--- src/rtl/writeback_stage_pkg.sv ---
// ----------------------------------------------------------------------------
// writeback_stage_pkg
//   Shared definitions for the writeback stage: control-word bit indices,
//   access-size encodings and the halt/drain FSM state encoding.
// ----------------------------------------------------------------------------
package writeback_stage_pkg;

    // Control word layout (bit indices into control_in)
    localparam int CONTROL_BITS      = 8;
    localparam int CTL_REG_WE        = 0;
    localparam int CTL_MEM_READ      = 1;
    localparam int CTL_MEM_WE        = 2;
    localparam int CTL_LINK          = 3;
    localparam int CTL_ACCESS_SIZE_B1 = 4;
    localparam int CTL_ACCESS_SIZE_B2 = 5;
    localparam int CTL_LOAD_UNSIGNED = 6;
    localparam int CTL_HALT          = 7;

    // {ACCESS_SIZE_b1, ACCESS_SIZE_b2} encodings
    localparam logic [1:0] ACCESS_SIZE_WORD = 2'b00;
    localparam logic [1:0] ACCESS_SIZE_BYTE = 2'b01;
    localparam logic [1:0] ACCESS_SIZE_HALF = 2'b10;

    // Halt/drain FSM state encodings
    localparam logic [1:0] STATE_RUN_ENC    = 2'd0;
    localparam logic [1:0] STATE_DRAIN_ENC  = 2'd1;
    localparam logic [1:0] STATE_HALTED_ENC = 2'd2;

    typedef enum logic [1:0] {
        ST_RUN    = STATE_RUN_ENC,
        ST_DRAIN  = STATE_DRAIN_ENC,
        ST_HALTED = STATE_HALTED_ENC
    } wb_state_t;

endpackage

--- src/rtl/writeback_stage_load_extract.sv ---
// ----------------------------------------------------------------------------
// load_extract
//   Purely combinational load-data formatter. Picks a byte lane out of the
//   aligned memory word and sign/zero-extends it, or passes the full word.
//   Ports:
//     i_mem_word  32  aligned word from data memory (big-endian lanes)
//     i_offset     2  byte offset within the word (effective address LSBs)
//     i_size       2  {ACCESS_SIZE_b1, ACCESS_SIZE_b2}
//     i_unsigned   1  zero-extend instead of sign-extend
//     o_result    32  formatted load value
// ----------------------------------------------------------------------------
module load_extract
    import writeback_stage_pkg::*;
(
    input  logic [31:0] i_mem_word,
    input  logic [1:0]  i_offset,
    input  logic [1:0]  i_size,
    input  logic        i_unsigned,
    output logic [31:0] o_result
);

    logic [7:0] w_byte;

    // Big-endian lanes: lane 0 is the most significant byte of the word.
    always_comb begin
        w_byte = 8'h00;
        case (i_offset)
            2'd0: w_byte = i_mem_word[31:24];
            2'd1: w_byte = i_mem_word[23:16];
            2'd2: w_byte = i_mem_word[15:8];
            2'd3: w_byte = i_mem_word[7:0];
            default: w_byte = 8'h00;
        endcase
    end

    always_comb begin
        o_result = i_mem_word;
        if (i_size == ACCESS_SIZE_BYTE) begin
            if (i_unsigned) o_result = {24'h000000, w_byte};
            else            o_result = {{24{w_byte[7]}}, w_byte};
        end
    end

endmodule

--- src/rtl/writeback_stage.sv ---
// ----------------------------------------------------------------------------
// writeback_stage
//   Final pipeline stage. Selects ALU/link result or formatted load data,
//   drives the register-file write port (latency 1), exports a bypass copy
//   one cycle later (latency 2), counts retired instructions and runs the
//   halt/drain FSM that raises done at end of program.
//   Ports:
//     clk, reset                synchronous active-high reset
//     valid_in                  real instruction present (0 = bubble)
//     mem_data_in  32           word read from data memory
//     rd_data_in   32           ALU result / effective address / PC+8
//     rd_in         5           destination register
//     control_in   CONTROL_BITS control word
//     rf_we/rf_waddr/rf_wdata   register-file write port
//     byp_we/byp_rd/byp_data    previous-cycle write for WM forwarding
//     retired      RETIRE_W     retired non-bubble instruction count
//     done                      halted and drained
//
//   state  | meaning
//   RUN    | normal operation, instructions retire
//   DRAIN  | halt retired, inputs ignored, counting down DRAIN_CYCLES
//   HALTED | done=1, inputs ignored until reset
// ----------------------------------------------------------------------------
module writeback_stage
    import writeback_stage_pkg::*;
#(
    parameter int RETIRE_W     = 32,
    parameter int DRAIN_CYCLES = 2
)(
    input  logic                    clk,
    input  logic                    reset,
    input  logic                    valid_in,
    input  logic [31:0]             mem_data_in,
    input  logic [31:0]             rd_data_in,
    input  logic [4:0]              rd_in,
    input  logic [CONTROL_BITS-1:0] control_in,
    output logic                    rf_we,
    output logic [4:0]              rf_waddr,
    output logic [31:0]             rf_wdata,
    output logic                    byp_we,
    output logic [4:0]              byp_rd,
    output logic [31:0]             byp_data,
    output logic [RETIRE_W-1:0]     retired,
    output logic                    done
);

    wb_state_t           r_state;
    logic [3:0]          r_drain_cnt;
    logic                r_rf_we;
    logic [4:0]          r_rf_waddr;
    logic [31:0]         r_rf_wdata;
    logic                r_byp_we;
    logic [4:0]          r_byp_rd;
    logic [31:0]         r_byp_data;
    logic [RETIRE_W-1:0] r_retired;
    logic                r_done;

    logic [31:0] w_load_data;
    logic [31:0] w_result;
    logic        w_accept;
    logic        w_unused_ctrl;

    // MEM_WE and LINK need no action here: stores simply lack REG_WE, and
    // the link value already arrives on rd_data_in.
    assign w_unused_ctrl = ^{control_in[CTL_MEM_WE], control_in[CTL_LINK]};

    load_extract u_load_extract (
        .i_mem_word (mem_data_in),
        .i_offset   (rd_data_in[1:0]),
        .i_size     ({control_in[CTL_ACCESS_SIZE_B1], control_in[CTL_ACCESS_SIZE_B2]}),
        .i_unsigned (control_in[CTL_LOAD_UNSIGNED]),
        .o_result   (w_load_data)
    );

    assign w_result = control_in[CTL_MEM_READ] ? w_load_data : rd_data_in;
    assign w_accept = valid_in && (r_state == ST_RUN);

    always_ff @(posedge clk) begin
        if (reset) begin
            r_state     <= ST_RUN;
            r_drain_cnt <= 4'd0;
            r_rf_we     <= 1'b0;
            r_rf_waddr  <= 5'd0;
            r_rf_wdata  <= 32'd0;
            r_byp_we    <= 1'b0;
            r_byp_rd    <= 5'd0;
            r_byp_data  <= 32'd0;
            r_retired   <= '0;
            r_done      <= 1'b0;
        end else begin
            r_byp_we   <= r_rf_we;
            r_byp_rd   <= r_rf_waddr;
            r_byp_data <= r_rf_wdata;
            r_rf_we    <= 1'b0;

            case (r_state)
                ST_RUN: begin
                    // Address/data follow the input even for r0 or bubbles;
                    // only the enable is qualified.
                    r_rf_waddr <= rd_in;
                    r_rf_wdata <= w_result;
                    r_rf_we    <= w_accept && control_in[CTL_REG_WE] && (rd_in != 5'd0);
                    if (w_accept) begin
                        r_retired <= r_retired + 1'b1;
                        if (control_in[CTL_HALT]) begin
                            r_state     <= ST_DRAIN;
                            r_drain_cnt <= 4'(DRAIN_CYCLES);
                        end
                    end
                end
                ST_DRAIN: begin
                    if (r_drain_cnt <= 4'd1) begin
                        r_state <= ST_HALTED;
                        r_done  <= 1'b1;
                    end else begin
                        r_drain_cnt <= r_drain_cnt - 4'd1;
                    end
                end
                ST_HALTED: begin
                    r_done <= 1'b1;
                end
                default: begin
                    r_state <= ST_RUN;
                end
            endcase
        end
    end

    assign rf_we    = r_rf_we;
    assign rf_waddr = r_rf_waddr;
    assign rf_wdata = r_rf_wdata;
    assign byp_we   = r_byp_we;
    assign byp_rd   = r_byp_rd;
    assign byp_data = r_byp_data;
    assign retired  = r_retired;
    assign done     = r_done;

endmodule

--- config.mk ---
export PLATFORM = ihp-sg13g2
export DESIGN_NAME = writeback_stage
export DESIGN_NICKNAME = d
export VERILOG_FILES = /design/src/rtl/writeback_stage_pkg.sv /design/src/rtl/writeback_stage_load_extract.sv /design/src/rtl/writeback_stage.sv
export SDC_FILE = /design/constraint.sdc
export NUM_CORES = 1
export LEC_CHECK = 0
export ABC_AREA = 1
export BUFFER_PORTS_ARGS = -buffer_cell sg13g2_buf_2
export CAP_MARGIN = 5
export CORE_MARGIN = 20
export CORE_UTILIZATION = 23
export DETAILED_ROUTE_END_ITERATION = 6
export SLEW_MARGIN = 20
export SYNTH_ARGS = -nofsm -noshare
export SYNTH_HDL_FRONTEND = slang
export SYNTH_SLANG_ARGS = --single-unit
--- constraint.sdc ---
create_clock -name clk -period 3.4 [get_ports clk]
set_clock_uncertainty 0.05 [all_clocks]
set_input_delay 0.68 -clock clk [delete_from_list [all_inputs] [get_ports clk]]
set_output_delay 0.68 -clock clk [all_outputs]
set_load 0.005 [all_outputs]
==> results of run 1 <==
## layout make-up
| class | count | area share [%] |
|---|---|---|
| multi-input cells | 380 | 24.2 |
| clock buffers | 49 | 11.1 |
| flip-flops and latches | 115 | 41.4 |
| inverters | 47 | 1.88 |
| repair buffers | 229 | 14.7 |
| clock inverters | 13 | 0.521 |
| tie cells | 115 | 6.14 |
## power by group through the flow
| stage | sequential [mW] | combinational (mW) | clock [mW] |
|---|---|---|---|
| 3_3_place_gp | 1.98 | 0.286 | 0 |
| 2_1_floorplan | 1.98 | 0.136 | 0 |
| 4_1_cts | 1.97 | 0.289 | 2.00 |
| 3_5_place_dp | 1.98 | 0.288 | 0 |
| 5_1_grt | 1.97 | 0.321 | 2.09 |
| 6_report | 1.97 | 0.284 | 1.97 |
## layer usage
| metal | GRT usage, % | share of wire, % |
|---|---|---|
| Metal5 | 0 | 0.042 |
| Metal4 | 0 | 1.3 |
| Metal3 | 9.67 | 46 |
| Metal2 | 14.4 | 53 |
## registers in the layout, summed over array words and instances, names as in the netlist
name	cells
r_drain_cnt	4
rf_waddr	5
rf_wdata	32
byp_rd	5
done	1
byp_we	1
rf_we	1
byp_data	32
retired	32
r_state	2
## cell families (layout without fill, tap and decap cells)
kind of cell           count (synthesis)  after routing  synth area share (%)
buffers and inverters                 77            338                  5.03
other                                  1            115                0.0771
AND/OR/NAND/NOR                      233            233                  20.3
flip-flops                           115            115                  59.9
AO/OA/AOI/OAI                        147            147                  14.7
## worst paths after layout
check	to	slack [ns]	cells past startpoint
worst min-delay path	byp_we	0.22	1
worst min register to register	byp_we	0.22	1
worst max-delay path	retired[31]	1.11	12
worst max register to register	retired[31]	1.11	12
## worst max-delay path, cell delays in order (launching register included)
cell      delay [ns]
dfrbpq_1        0.19
nor2_2          0.17
nand2_2         0.10
nor2_2          0.10
nand4_1         0.19
nor3_2          0.19
nand4_1         0.19
nor3_2          0.21
nand4_1         0.23
nor3_2          0.23
nand3_1         0.14
nand2b_1        0.07
nor2b_2         0.10
## synthesized netlist by cell type (6+ instances only)
library cell	n
buf_1	30
o21ai_1	41
nor2_1	39
nor2b_1	38
nor3_1	25
nand2_1	94
nand3_1	15
dfrbpq_1	115
a21oi_1	96
inv_1	47
a221oi_1	8
nand2b_1	6
## metrics by stage
| stage | util [%] | cells | setup slack [ns] |
|---|---|---|---|
| 2_1_floorplan | - | 687 | 1.18 |
| 3_3_place_gp | 30.3 | 886 | 0.842 |
| 3_5_place_dp | 30.3 | 886 | 0.772 |
| 4_1_cts | 34.2 | 948 | 1.10 |
| 5_1_grt | 34.2 | 948 | 0.870 |
| 6_report | 34.2 | 948 | 1.11 |
==> flow_summary.toml, run 1 <==
[worst_setup_path]
cp.required_ns = 3.60
startpoint_type = "flop"
arrival_ns = 2.49
critPathMaxFanout = 7
crit_path_end_kind = "flop"
r2r_start = "r_state[1]"
crit_type = "reg -> reg"
crit_path_start = "r_state[1]"

[pwr]
p_switching_mw = 0.752
ir_drop_uv = 6870
pwr-share-clk_pct = 46.6
p_per_area_nw_per_um2 = 310
power.total_mw = 4.22
seq_power_share_pct = 46.6
p_int_mw = 3.46
p_leak_nw = 1710
p_comb_share_pct = 6.7
p_sw_share_pct = 17.8

[grt]
grt_overflow_total = 0
grt_use_total_pct = 5.89
grt_max_degree = 17
antenna_found_initial = 0
first_global_vias = 4986
grt_pass1_wl_mm = 37.6

[floorplanning]
start_util_pct = 23.7
n_tap_cell = 0
die_y_um = 242
core_um2 = 39700
dieArea_um2 = 58700
die_x_um = 242
placementRows = 52
ios = 189

[sta]
finalHoldViolCount = 0
drv_fanout = 1
setup_tns_ns = 0
rsz0062_at_grt = "no"
finalCriticalPeriod_ns = 2.29
finalCritPeriodShare_pct = 67.3
hold_slack_ns = 0.224
maxSlewHeadroom_pct = 86.9
setup_violations = 0
tightest_slew_ns = 0.328
maxSlewViolCount = 0
fmax_mhz = 437

[cts]
cts_num_sinks = 115
numCtsBuffers = 49
clockRootBuffer = "buf_8"
clk_pin_slew_worst_paths_ns = 0.02
htreeDepth = 5
postCtsHoldBufs = 0
post_cts_resized = 0
ctsLongestPathBuffers = 3
cts_setup_buffers = 0
cts_tree = "built"
clk_latency_ns = 0.37

[synthesis]
synth_seq_cells = 115
synthFlopType = "dfrbpq_1"
synth.top_cell.area_share_pct = 59.9
synthCells = 573
avgSynthCellArea_um2 = 16.4
synth_warnings = 1
netlist_area_um2 = 9410
synthDistinctLibCells = 21
yosysSeqAreaShare_pct = 59.9
synth.area.top_cells = "dfrbpq_1 60%, a21oi_1 9.3%, nand2_1 7.3%"
yosys.area.top_type = "dfrbpq_1"

[drt]
routed-wl-metal4_um = 325
post_drt_wl_per_cell_um = 27.4
dr_wl_metal3_mm = 11.9
drc = 0
vias_per_cell = 5.02
drt_pre_antenna_iters = 4
ant_nets = 0
metal2_length_mm = 13.7
dr_total_vias = 4757
wirelength_mm = 26.0
drt_iter0_drc = 204

[run]
cap_violations = 0

[finish]
drive_above_1_share_pct = 25.5
syn2layout_area_growth_pct = 44.5
fillCellCount = 2635
final_net_count = 1017
finalInstanceArea_um2 = 13600
layout_common_cells = "186 x buf_2, 115 x dfrbpq_1, 115 x tiehi"
layout_commonest_cell = "buf_2"
multi_input_area_um2 = 3290
antenna_cells = 0
ff_latch_area_um2 = 5630

[min_path]
min_from = "rf_we"
worst_hold_path_type = "reg -> reg"

[placed_design]
dp_hpwl_mm = 21.3
io_buffers = 186
placed_area_um2 = 12000
place_congestion = 0.588

[outcome]
outcome = "finished, violations left"
violations = "max-fanout violations"
No activity file was read; power rests on OpenSTA's default activity.
==> run 2: changes to the inputs <==
- clock period: 3.4 -> 1.9 ns (I/O delays scaled with it)
==> flow_summary.toml, run 2 (synthesized netlist as in run 1, its figures left out) <==
[sta]
setup_violations = 0
maxSlewViolCount = 0
tightest_slew_ns = 0.358
finalCriticalPeriod_ns = 1.78
maxSlewHeadroom_pct = 85.7
setup_slack_ns = 0.119
drv_fanout = 1
rsz0062_at_grt = "yes"
finalCritPeriodShare_pct = 93.8
finalHoldViolCount = 0
hold_slack_ns = 0.148
fmax_mhz = 561

[floorplanning]
ios = 189
die_y_um = 242
core_um2 = 39700
n_tap_cell = 0
start_util_pct = 23.7
placementRows = 52
dieArea_um2 = 58700
die_x_um = 242

[finish]
syn2layout_area_growth_pct = 46.3
layout_common_cells = "193 x buf_2, 115 x tiehi, 111 x dfrbpq_1"
ff_latch_area_um2 = 5640
fillCellCount = 2615
multi_input_area_um2 = 3300
antenna_cells = 0
drive_above_1_share_pct = 26.2
layout_commonest_cell = "buf_2"
final_net_count = 1038

[worst_setup_path]
cp.required_ns = 2.10
startpoint_type = "flop"
crit_path_end_kind = "flop"
arrival_ns = 1.98
crit_type = "reg -> reg"
critPathMaxFanout = 3

[cts]
clk_latency_ns = 0.37
htreeDepth = 5
cts_tree = "built"
ctsLongestPathBuffers = 3
clockRootBuffer = "buf_8"
numCtsBuffers = 49
clk_pin_slew_worst_paths_ns = 0.02
cts_num_sinks = 115

[grt]
grt_overflow_total = 0
grt_pass1_wl_mm = 37.8
grt_use_total_pct = 5.91
first_global_vias = 5064
antenna_found_initial = 0
grt_max_degree = 17

[placed_design]
place_congestion = 0.587
io_buffers = 186
dp_hpwl_mm = 21.5
preCtsSetupSlack_ns = -0.0379

[drt]
wirelength_mm = 26.3
dr_wl_metal3_mm = 11.9
ant_nets = 0
vias_per_cell = 4.97
routed-wl-metal4_um = 422
post_drt_wl_per_cell_um = 27.1
dr_total_vias = 4813
drt_iter0_drc = 230
metal2_length_mm = 14.0
drt_pre_antenna_iters = 4
drc = 0

[min_path]
worst_hold_path_type = "in -> reg"

[pwr]
ir_drop_uv = 8300
p_leak_nw = 1700
p_per_area_nw_per_um2 = 549

[run]
cap_violations = 0

[outcome]
violations = "max-fanout violations"
outcome = "finished, violations left"
-- run 2: power by group --
part	switching, mW	internal, mW
registers	0.0515	3.47
logic	0.293	0.225
clock network	1.01	2.51
total	1.35	6.21
-- run 2: critical path, stage by stage (launching register included) --
cell and delay (ns):
dfrbpq_2 0.19, nor2_2 0.08, nand2_2 0.06, nor2_2 0.06, nand4_1 0.16, nor3_2 0.12, nand4_1 0.11, buf_2 0.11
nor3_2 0.09, nand4_1 0.17, nor3_2 0.15, buf_2 0.13, nand4_1 0.10, nand2_1 0.07, nor2b_2 0.03
-- run 2: routing by layer --
| metal | track usage (%) | share of wire [%] | vias up |
|---|---|---|---|
| Metal5 | 0 | 0 | - |
| Metal4 | 0 | 1.6 | 0 |
| Metal3 | 9.72 | 45 | 62 |
| Metal2 | 14.4 | 53 | 2089 |
| Metal1 | - | - | 2662 |
-- run 2: path summary, 6_finish.rpt --
path / from / endpoint / slack [ns] / depth (start not counted)
worst max-delay path: r_state[1] / retired[31] / 0.12 / 14
worst min-delay path: rd_in[0] / rf_waddr[0] / 0.15 / 3
worst max register to register: r_state[1] / retired[31] / 0.12 / 14
worst min register to register: rf_wdata[29] / byp_data[29] / 0.23 / 1
-- run 2: stage by stage --
stage / setup TNS, ns / cell area (µm²) / instances / power, mW / util [%]
floorplan: -0.0193 / 10200 / 687 / 3.78 / -
global placement: 0 / 12200 / 904 / 4.06 / 30.6
detailed placement: -0.159 / 12200 / 904 / 4.07 / 30.6
CTS: 0 / 13700 / 966 / 7.61 / 34.6
global route: -0.0555 / 13800 / 969 / 7.83 / 34.7
finish: 0 / 13800 / 969 / 7.56 / 34.7
-- run 2: cell type report --
class | count | area share (%)
clock buffers | 49 | 10.9
clock inverters | 13 | 0.514
inverters | 47 | 1.86
multi-input cells | 380 | 24.0
flip-flops and latches | 115 | 41.0
tie cells | 115 | 6.06
repair buffers | 250 | 15.7
-- run 2: repair_timing --
action                                  4_1_cts  5_1_grt
endpoints found under the setup margin        0       10
resized for setup                             0        7
hold buffers                                  0        0
setup buffers                                 0        3
endpoints found under the hold margin         0        0
